**config.mk**
```make
export PLATFORM = asap7
export DESIGN_NAME = mem4_stream_reader
export DESIGN_NICKNAME = d
export VERILOG_FILES = /design/src/rtl/mem4_reader_pkg.sv /design/src/rtl/hs_out_reg.sv /design/src/rtl/mem4_stream_reader.sv
export SDC_FILE = /design/constraint.sdc
export NUM_CORES = 1
export LEC_CHECK = 0
export ABC_AREA = 0
export BUFFER_PORTS_ARGS = -buffer_cell BUFx2_ASAP7_75t_R
export CORE_AREA = 2.5 2.5 11.2 11.4
export CORNER = BC
export CTS_CLUSTER_SIZE = 40
export DETAILED_ROUTE_END_ITERATION = 16
export DIE_AREA = 0 0 13.7 13.9
export PLACE_DENSITY = 0.51
export RECOVER_POWER = 25
export REMOVE_ABC_BUFFERS = 1
export SYNTH_ARGS = -nofsm -noshare
export SYNTH_HDL_FRONTEND = slang
export SYNTH_SLANG_ARGS = --single-unit
```
**constraint.sdc**
```tcl
# times in ps, capacitances in fF
create_clock -name clk -period 280 [get_ports clk]
set_input_delay 28 -clock clk [delete_from_list [all_inputs] [get_ports clk]]
set_output_delay 28 -clock clk [all_outputs]
set_load 2 [all_outputs]
```
**src/rtl/mem4_reader_pkg.sv**
```systemverilog
// Shared types and helpers for the scratch-RAM stream reader.
package mem4_reader_pkg;

   // Widest word the extension helper handles.
   localparam int unsigned EXT_MAX_W = 64;
   localparam int unsigned EXT_IDX_W = $clog2(EXT_MAX_W);

   typedef enum logic [1:0] {
      ST_IDLE = 2'd0,
      ST_READ = 2'd1,
      ST_CAPT = 2'd2,
      ST_OUT  = 2'd3
   } state_e;

   // Keep the low data_w bits of raw; fill the rest with zeros or the sign bit.
   function automatic logic [EXT_MAX_W-1:0] extend_word(
      input logic [EXT_MAX_W-1:0] raw,
      input int unsigned          data_w,
      input logic                 sign_ext
   );
      logic [EXT_MAX_W-1:0] mask;
      logic [EXT_IDX_W-1:0] msb;
      mask = (EXT_MAX_W'(1) << data_w) - EXT_MAX_W'(1);
      msb  = EXT_IDX_W'(data_w - 1);
      extend_word = raw & mask;
      if (sign_ext && raw[msb]) begin
         extend_word = extend_word | ~mask;
      end
   endfunction

endpackage

```
**src/rtl/hs_out_reg.sv**
```systemverilog
// Valid/ready output stage: holds data and last until the consumer takes them.
module hs_out_reg #(
   parameter int unsigned WIDTH = 32
) (
   input  logic             clk,
   input  logic             rst,
   input  logic             load_i,
   input  logic [WIDTH-1:0] data_i,
   input  logic             last_i,
   input  logic             ready_i,
   output logic             valid_o,
   output logic [WIDTH-1:0] data_o,
   output logic             last_o
);

   logic             valid_q, valid_d;
   logic [WIDTH-1:0] data_q, data_d;
   logic             last_q, last_d;

   // Load a new word, or retire the current one on handshake; data holds otherwise.
   always_comb begin
      valid_d = valid_q;
      data_d  = data_q;
      last_d  = last_q;
      if (load_i) begin
         valid_d = 1'b1;
         data_d  = data_i;
         last_d  = last_i;
      end else if (valid_q && ready_i) begin
         valid_d = 1'b0;
         last_d  = 1'b0;
      end
   end

   // Output registers.
   always_ff @(posedge clk or posedge rst) begin
      if (rst) begin
         valid_q <= 1'b0;
         data_q  <= '0;
         last_q  <= 1'b0;
      end else begin
         valid_q <= valid_d;
         data_q  <= data_d;
         last_q  <= last_d;
      end
   end

   assign valid_o = valid_q;
   assign data_o  = data_q;
   assign last_o  = last_q;

endmodule

```
**src/rtl/mem4_stream_reader.sv**
```systemverilog
// Reads len words from a sync-read RAM starting at base (wrapping) and streams them out.
module mem4_stream_reader
   import mem4_reader_pkg::*;
#(
   parameter int unsigned ADDR_WIDTH = 2,
   parameter int unsigned DATA_WIDTH = 8,
   parameter int unsigned OUT_WIDTH  = 32,
   parameter int unsigned SIGN_EXT   = 0
) (
   input  logic                  clk,
   input  logic                  rst,
   input  logic                  start,
   input  logic [ADDR_WIDTH-1:0] base,
   input  logic [ADDR_WIDTH:0]   len,
   output logic                  busy,
   output logic                  done,
   output logic                  mem_en,
   output logic [ADDR_WIDTH-1:0] mem_addr,
   input  logic [DATA_WIDTH-1:0] mem_dout,
   output logic [OUT_WIDTH-1:0]  out_data,
   output logic                  out_valid,
   input  logic                  out_ready,
   output logic                  out_last
);

   localparam int unsigned CNT_W = ADDR_WIDTH + 1;

   state_e                state_q, state_d;
   logic [ADDR_WIDTH-1:0] addr_q, addr_d;
   logic [CNT_W-1:0]      remaining_q, remaining_d;
   logic                  busy_q, busy_d;
   logic                  done_q, done_d;
   logic                  mem_en_q, mem_en_d;
   logic [ADDR_WIDTH-1:0] mem_addr_q, mem_addr_d;

   logic                  load_c;
   logic                  hs_c;
   logic                  last_word_c;
   logic [ADDR_WIDTH-1:0] addr_inc_c;
   logic [OUT_WIDTH-1:0]  ext_c;

   assign hs_c        = out_valid & out_ready;
   assign last_word_c = (remaining_q == CNT_W'(1));
   assign addr_inc_c  = addr_q + ADDR_WIDTH'(1);
   assign ext_c       = OUT_WIDTH'(extend_word(EXT_MAX_W'(mem_dout), DATA_WIDTH, SIGN_EXT != 0));

   // Next-state logic; RAM strobe and address are set on the edge entering READ.
   always_comb begin
      state_d     = state_q;
      addr_d      = addr_q;
      remaining_d = remaining_q;
      done_d      = 1'b0;
      mem_en_d    = 1'b0;
      mem_addr_d  = mem_addr_q;
      load_c      = 1'b0;
      unique case (state_q)
         ST_IDLE: begin
            if (start) begin
               if (len != '0) begin
                  addr_d      = base;
                  remaining_d = len;
                  mem_en_d    = 1'b1;
                  mem_addr_d  = base;
                  state_d     = ST_READ;
               end else begin
                  done_d = 1'b1;
               end
            end
         end
         ST_READ: begin
            state_d = ST_CAPT;
         end
         ST_CAPT: begin
            load_c  = 1'b1;
            state_d = ST_OUT;
         end
         ST_OUT: begin
            if (hs_c) begin
               remaining_d = remaining_q - CNT_W'(1);
               addr_d      = addr_inc_c;
               if (last_word_c) begin
                  done_d  = 1'b1;
                  state_d = ST_IDLE;
               end else begin
                  mem_en_d   = 1'b1;
                  mem_addr_d = addr_inc_c;
                  state_d    = ST_READ;
               end
            end
         end
         default: begin
            state_d = ST_IDLE;
         end
      endcase
      busy_d = (state_d != ST_IDLE);
   end

   // State, counters and registered control outputs.
   always_ff @(posedge clk or posedge rst) begin
      if (rst) begin
         state_q     <= ST_IDLE;
         addr_q      <= '0;
         remaining_q <= '0;
         busy_q      <= 1'b0;
         done_q      <= 1'b0;
         mem_en_q    <= 1'b0;
         mem_addr_q  <= '0;
      end else begin
         state_q     <= state_d;
         addr_q      <= addr_d;
         remaining_q <= remaining_d;
         busy_q      <= busy_d;
         done_q      <= done_d;
         mem_en_q    <= mem_en_d;
         mem_addr_q  <= mem_addr_d;
      end
   end

   // Output stage holding the captured word until handshake.
   hs_out_reg #(
      .WIDTH(OUT_WIDTH)
   ) u_out (
      .clk     (clk),
      .rst     (rst),
      .load_i  (load_c),
      .data_i  (ext_c),
      .last_i  (last_word_c),
      .ready_i (out_ready),
      .valid_o (out_valid),
      .data_o  (out_data),
      .last_o  (out_last)
   );

   assign busy     = busy_q;
   assign done     = done_q;
   assign mem_en   = mem_en_q;
   assign mem_addr = mem_addr_q;

endmodule
```
==> results.ini, run 1 <==
[timing]
fin_crit_ps=180
finalHoldViolations=0
slew_headroom_pct=56.9
setup_ws_ps=99.6
finClkSkew_ps=4.56
setup_viol=0
setup-tns-final_ps=0
max_freq_mhz=5540
maxSlewViolCount=0
min_period_over_period_pct=64.4
worst_slew_pin_slew_ps=138
rsz0062_at_grt=false

[worst_setup_path]
path_max_fanout=11
rrSetupSlack_ps=100
worst_setup_path_end_kind=flop
cp_slowest_stage_delay_ps=62
cp.buffers_inverters=1
cp-start-kind=flop
rr_endpoint=u_out.data_o[1]
reg2reg_from=state_q[1]
path_cells=INVx1 -> NAND2x1 -> OA21x2
critPathTopFamily=flip-flops
cp_data_required_time_ps=303
crit_slowest_cell=DFFASRHQNx1
worstSetupPathType=reg2reg
reg2reg_depth=3
worstPathArrival_ps=203

[die]
start_util_pct=24.5
rows=32
die_area_um2=190
design.core.area_um2=74.6
die_w_um=13.7
die_h_um=13.9
ios=56

[layout]
final_cell_count_no_fill=258
layout-drive-gt1-share_pct=34.0
antennaDiodeCount=0
syn2layout_area_growth_pct=25.3
nNetsFinal=212

[drt]
antenna_left=0
vias_per_cell=5.20
drt_wl_total_um=467
drc_errors=0
vias=1342
drtPass1Iterations=4
wl_per_cell_um=1.81
drt-initial-drc-count=12

[flow_run]
maxCapViolCount=0

[pwr]
pwr-share-comb_pct=52.3
p_leak_nw=9.88
ir_worst_vdd_mv=4.37
swShare_pct=37.5
p_sw_mw=0.231
intPower_mw=0.386
p_per_area_mw_per_mm2=26900
p_clk_share_pct=10.9
pwr-share-seq_pct=36.8

[grt]
grt_max_degree=23
grt_pass1_vias=1180
grt_pass1_wl_um=683
grt_usage_pct=2.85
grt-ovfl-total=0

[hold_path]
hold_depth=3
hold_class=in2reg
hold_start=len[2]
hold_end=remaining_q[2]

[run_status]
status=finished clean

[synth]
yosysSeqAreaShare_pct=45.5
mappedNetlistArea_um2=18.3
ys_ff_latch=22
synth_cells=140
synth_top_area_share_pct=45.5
avgSynthCellArea_um2=0.131
synth.distinct_cells=29
synthTopCellsByArea=DFFASRHQNx1 46%, BUFx2 11%, AO21x1 7.2%, OA21x2 6.1%, INVx1 5.3%
yosys.area.top_type=DFFASRHQNx1
yosys_warnings=1

[clocking]
cts_tree=done
cts_resized=0
clk_pin_slew_worst_paths_ps=30
cts_buffers=3
holdBufCountCts=1
clock_latency_ps=37
cts.sinks=22
clockBufferDepth=2
post_cts.repair.setup_buffers=0
cts_root_buffer=BUFx2
htreeDepth=1

[place]
dp_hpwl_um=383
portBuffers=31
post-place-cells=253
preCtsSetupSlack_ps=103
place.gp.congestion=0.510

==> layout make-up <==
cell class,count,area [um2]
clock buffer,4,0.394
multi-input combinational,66,6.90
tie,46,2.01
timing repair buffer,33,2.42
fill,388,51.7
inverter,23,1.02
tap,64,1.87
sequential,22,8.34
==> cells by family after synthesis <==
kind of cell / share of synthesized area [%]
AND/OR/NAND/NOR: 10.8
buffers and inverters: 16.3
AO/OA/AOI/OAI: 26.0
other: 0.478
XOR/XNOR: 0.876
flip-flops: 45.5
==> metal layers <==
layer | track usage (%) | wire, um | share of wire, % | vias to the layer above
M1 | - | - | - | 495
M6 | 0 | 0 | 0 | 0
M4 | 2.46 | 65 | 14 | 26
M3 | 4.58 | 182 | 39 | 94
M2 | 6.08 | 191 | 41 | 727
M5 | 1.01 | 27 | 5.8 | 0
M7 | 0 | 0 | 0 | -
==> placed cells by master (no fill, tap or decap) <==
| cell type | synthesis | layout |
|---|---|---|
| AND2x4 | 1 | 1 |
| AOI21x1 | 3 | 3 |
| OA21x2 | 11 | 11 |
| AO221x1 | 1 | 1 |
| NOR2x2 | 1 | 1 |
| OR3x1 | 2 | 2 |
| AOI211x1 | 2 | 2 |
| OR4x1 | 1 | 1 |
| OA211x2 | 3 | 3 |
| INVx1 | 22 | 22 |
| AO32x2 | 1 | 1 |
| AND2x2 | 3 | 3 |
| AO21x1 | 15 | 15 |
| NOR2x1 | 2 | 2 |
| BUFx2 | 27 | 35 |
| AO21x2 | 2 | 2 |
| INVx2 | 1 | 1 |
| NAND2x1 | 5 | 5 |
| BUFx3 | 0 | 1 |
| OAI22x1 | 1 | 1 |
| BUFx8 | 0 | 1 |
| DFFASRHQNx1 | 22 | 22 |
| OA22x2 | 2 | 2 |
| AND3x1 | 2 | 2 |
| OAI21x1 | 2 | 2 |
| AND4x1 | 1 | 1 |
| TIELOx1 | 1 | 24 |
| TIEHIx1 | 1 | 22 |
| XOR2x2 | 1 | 1 |
| AO32x1 | 1 | 1 |
| OR2x2 | 3 | 3 |
==> worst register-to-register path: stages, from the launching register on <==
cell,delay (ps)
DFFASRHQNx1,62
INVx1,34
NAND2x1,45
OA21x2,28
==> cell usage after synthesis <==
cell type    instances
AND2x2               3
AND2x4               1
AND3x1               2
AND4x1               1
AO21x1              15
AO21x2               2
AO221x1              1
AO32x1               1
AO32x2               1
AOI211x1             2
AOI21x1              3
BUFx2               27
DFFASRHQNx1         22
INVx1               22
INVx2                1
NAND2x1              5
NOR2x1               2
NOR2x2               1
OA211x2              3
OA21x2              11
OA22x2               2
OAI21x1              2
OAI22x1              1
OR2x2                3
OR3x1                2
OR4x1                1
TIEHIx1              1
TIELOx1              1
XOR2x2               1
==> flip-flops by register name, summed over array words and instances (netlist names) <==
name	cells
u_out.data_o	8
remaining_q	3
addr_q	2
mem_addr	2
state_q	2
busy	1
done	1
mem_en	1
u_out.last_o	1
u_out.valid_o	1
==> how the worst max path moves through the flow <==
| stage | start | to | slack [ps] | depth (start not counted) |
|---|---|---|---|---|
| finish | state_q[1] | u_out.data_o[1] | 100 | 3 |
| global route | state_q[1] | u_out.data_o[0] | 92 | 3 |
| CTS | state_q[1] | u_out.data_o[1] | 98 | 3 |
| detailed placement | state_q[1] | u_out.data_o[5] | 103 | 3 |
| global placement | state_q[1] | remaining_q[1] | 104 | 4 |
| floorplan | state_q[0] | remaining_q[2] | 94 | 4 |
==> stage by stage <==
| step | area (um2) | utilization [%] | power (mW) | hold slack [ps] |
|---|---|---|---|---|
| 2_1_floorplan | 18.3 | - | 0.481 | 23.7 |
| 3_3_place_gp | 22.5 | 30.1 | 0.554 | 41.1 |
| 3_5_place_dp | 22.5 | 30.1 | 0.556 | 41.4 |
| 4_1_cts | 22.9 | 30.7 | 0.623 | 2.45 |
| 5_1_grt | 22.9 | 30.7 | 0.643 | 2.14 |
| 6_report | 22.9 | 30.7 | 0.617 | 2.53 |
==> power by group through the flow <==
stage	Clock, mW	Sequential (mW)	Combinational, mW
5_1_grt	0.0718	0.230	0.340
2_1_floorplan	0	0.231	0.251
3_5_place_dp	0	0.231	0.325
6_report	0.0671	0.227	0.323
3_3_place_gp	0	0.231	0.324
4_1_cts	0.0695	0.227	0.326
Power figures use the tool's default switching activity.
==> run 2, diff against run 1 <==
clock period = 180 ps   (was 280 ps; I/O delays follow)
==> results.ini, run 2 (synthesis results as in run 1) <==
[layout]
fillers=370  ; -4.6%
syn2layout_area_growth_pct=31.5
seq_area_um2=8.34  ; unchanged
largest_register_ffs=8  ; unchanged
multi_input_area_um2=6.90  ; unchanged
nNetsFinal=227  ; +7.1%
final_cell_mix=47 x BUFx2, 24 x TIELOx1, 22 x INVx1, 22 x DFFASRHQNx1, 22 x TIEHIx1
final_cell_count_no_fill=273  ; +5.8%
layout-drive-gt1-share_pct=38.8  ; +4.7 points
fin_util_pct=32.3  ; +1.5 points
mostFrequentLayoutCell=BUFx2
stdcell_area_um2=24.1  ; +5.0%
antennaDiodeCount=0  ; unchanged

[run_status]
status=finished clean

[place]
post-place-cells=256  ; +1.2%
portBuffers=31  ; unchanged
dpl_cell_area_um2=22.7  ; +1.2%
place.gp.congestion=0.501  ; -1.8%
dp_hpwl_um=377  ; -1.6%
preCtsSetupSlack_ps=8.88  ; -94.1 ps

[grt]
grt_pass1_wl_um=726  ; +6.3%
grt_usage_pct=2.96  ; +0.11 points
grt_max_degree=23  ; unchanged
grt-ovfl-total=0  ; unchanged
grt_pass1_vias=1285  ; +8.9%

[drt]
drt-initial-drc-count=48  ; +36
drc_errors=0  ; unchanged
wl_per_cell_um=1.73  ; -4.3%
drt_wl_total_um=473  ; +1.3%
vias=1396  ; +4.0%
antenna_left=0  ; unchanged
vias_per_cell=5.11  ; -1.7%
drtPass1Iterations=2  ; -2

[clocking]
post_cts.repair.setup_buffers=0  ; unchanged
clockBufferDepth=2  ; unchanged
clk_pin_slew_worst_paths_ps=28  ; -2 ps
cts.sinks=22  ; unchanged
cts_tree=done
cts_root_buffer=BUFx2
cts_buffers=3  ; unchanged
clock_latency_ps=35  ; about the same
cts_resized=0  ; unchanged
htreeDepth=1  ; unchanged

[timing]
min_period_over_period_pct=96.0  ; +32 points
timing.hold.ws_ps=5.81  ; +3.27 ps
maxSlewViolCount=0  ; unchanged
rsz0062_at_grt=false
finalHoldViolations=0  ; unchanged
setup-tns-final_ps=0  ; unchanged
worst_slew_pin_slew_ps=140  ; +1.93 ps
setup_viol=0  ; unchanged
slew_headroom_pct=56.3  ; -0.60 points
fin_crit_ps=173  ; -7.54 ps
max_freq_mhz=5790  ; +4.4%
finClkSkew_ps=2.63  ; -1.93 ps
setup_ws_ps=7.15  ; -92.5 ps

[pwr]
p_leak_nw=10.8  ; +9.0%
p_per_area_mw_per_mm2=40600  ; +51%
total_power_mw=0.978  ; +59%
ir_worst_vdd_mv=6.63  ; +52%

[worst_setup_path]
rr_endpoint=remaining_q[1]
cp_slowest_stage_delay_ps=63  ; about the same
reg2reg_depth=4  ; +1
rrSetupSlack_ps=7  ; -92 ps
path_cells=AND2x4 -> AO32x2 -> NAND2x1 -> OA22x2
cp-start-kind=flop
reg2reg_from=state_q[0]
path_max_fanout=6  ; -5
crit_slowest_cell=DFFASRHQNx1
cp_data_required_time_ps=206  ; -97 ps
worst_setup_path_end_kind=flop
worstPathArrival_ps=198  ; -5 ps
worstSetupPathType=reg2reg

[die]
start_util_pct=24.5  ; unchanged
die_h_um=13.9  ; unchanged
die_w_um=13.7  ; unchanged
rows=32  ; unchanged
die_area_um2=190  ; unchanged
design.core.area_um2=74.6  ; unchanged
ios=56  ; unchanged

[hold_path]
hold_start=mem_dout[1]
hold_depth=3  ; unchanged
hold_class=in2reg
hold_end=u_out.data_o[1]

[flow_run]
maxCapViolCount=0  ; unchanged

## run 2: cell count changes in the layout (fill, tap and decap cells not counted)
cell,previous run,this run
BUFx2,35,47
BUFx3,1,4
## run 2: routing by layer
layer	share of wire, %	up-vias	wire, um	global-route usage, %
M1	-	525	-	-
M2	43	756	205	6.52
M3	41	93	192	4.99
M4	11	22	54	2.24
M5	4.2	0	20	0.841
M6	0	0	0	0
M7	0	-	0	0
## run 2: cell type report
type / instances / share of cell area [%]
Timing Repair Buffer: 48 / 14.8
Tie cell: 46 / 8.35
Inverter: 23 / 4.24
Sequential cell: 22 / 34.6
Multi-Input combinational cell: 66 / 28.6
Tap cell: 64 / 7.75
Clock buffer: 4 / 1.63
## run 2: critical path: cells and delay by family (launching register included)
| kind | cells | cell delay (ps) |
|---|---|---|
| compound gates | 2 | 54 |
| flops | 1 | 63 |
| simple gates | 2 | 45 |
## run 2: repair_timing
item | CTS | global route
setup endpoints to repair | 0 | 0
hold buffers | 12 | 1
hold endpoints to repair | 12 | 1
## run 2: worst max-delay path by stage
stage | end | from | cells past startpoint
after floorplan | remaining_q[2] | state_q[0] | 4
after global placement | remaining_q[1] | state_q[0] | 4
after detailed placement | remaining_q[1] | state_q[0] | 4
after CTS | remaining_q[1] | state_q[0] | 4
after global routing | remaining_q[1] | state_q[0] | 4
final | remaining_q[1] | state_q[0] | 4
## run 2: where the power goes
part	internal, mW	switching (mW)
clock network	0.0477	0.0569
registers	0.295	0.0571
logic	0.272	0.249
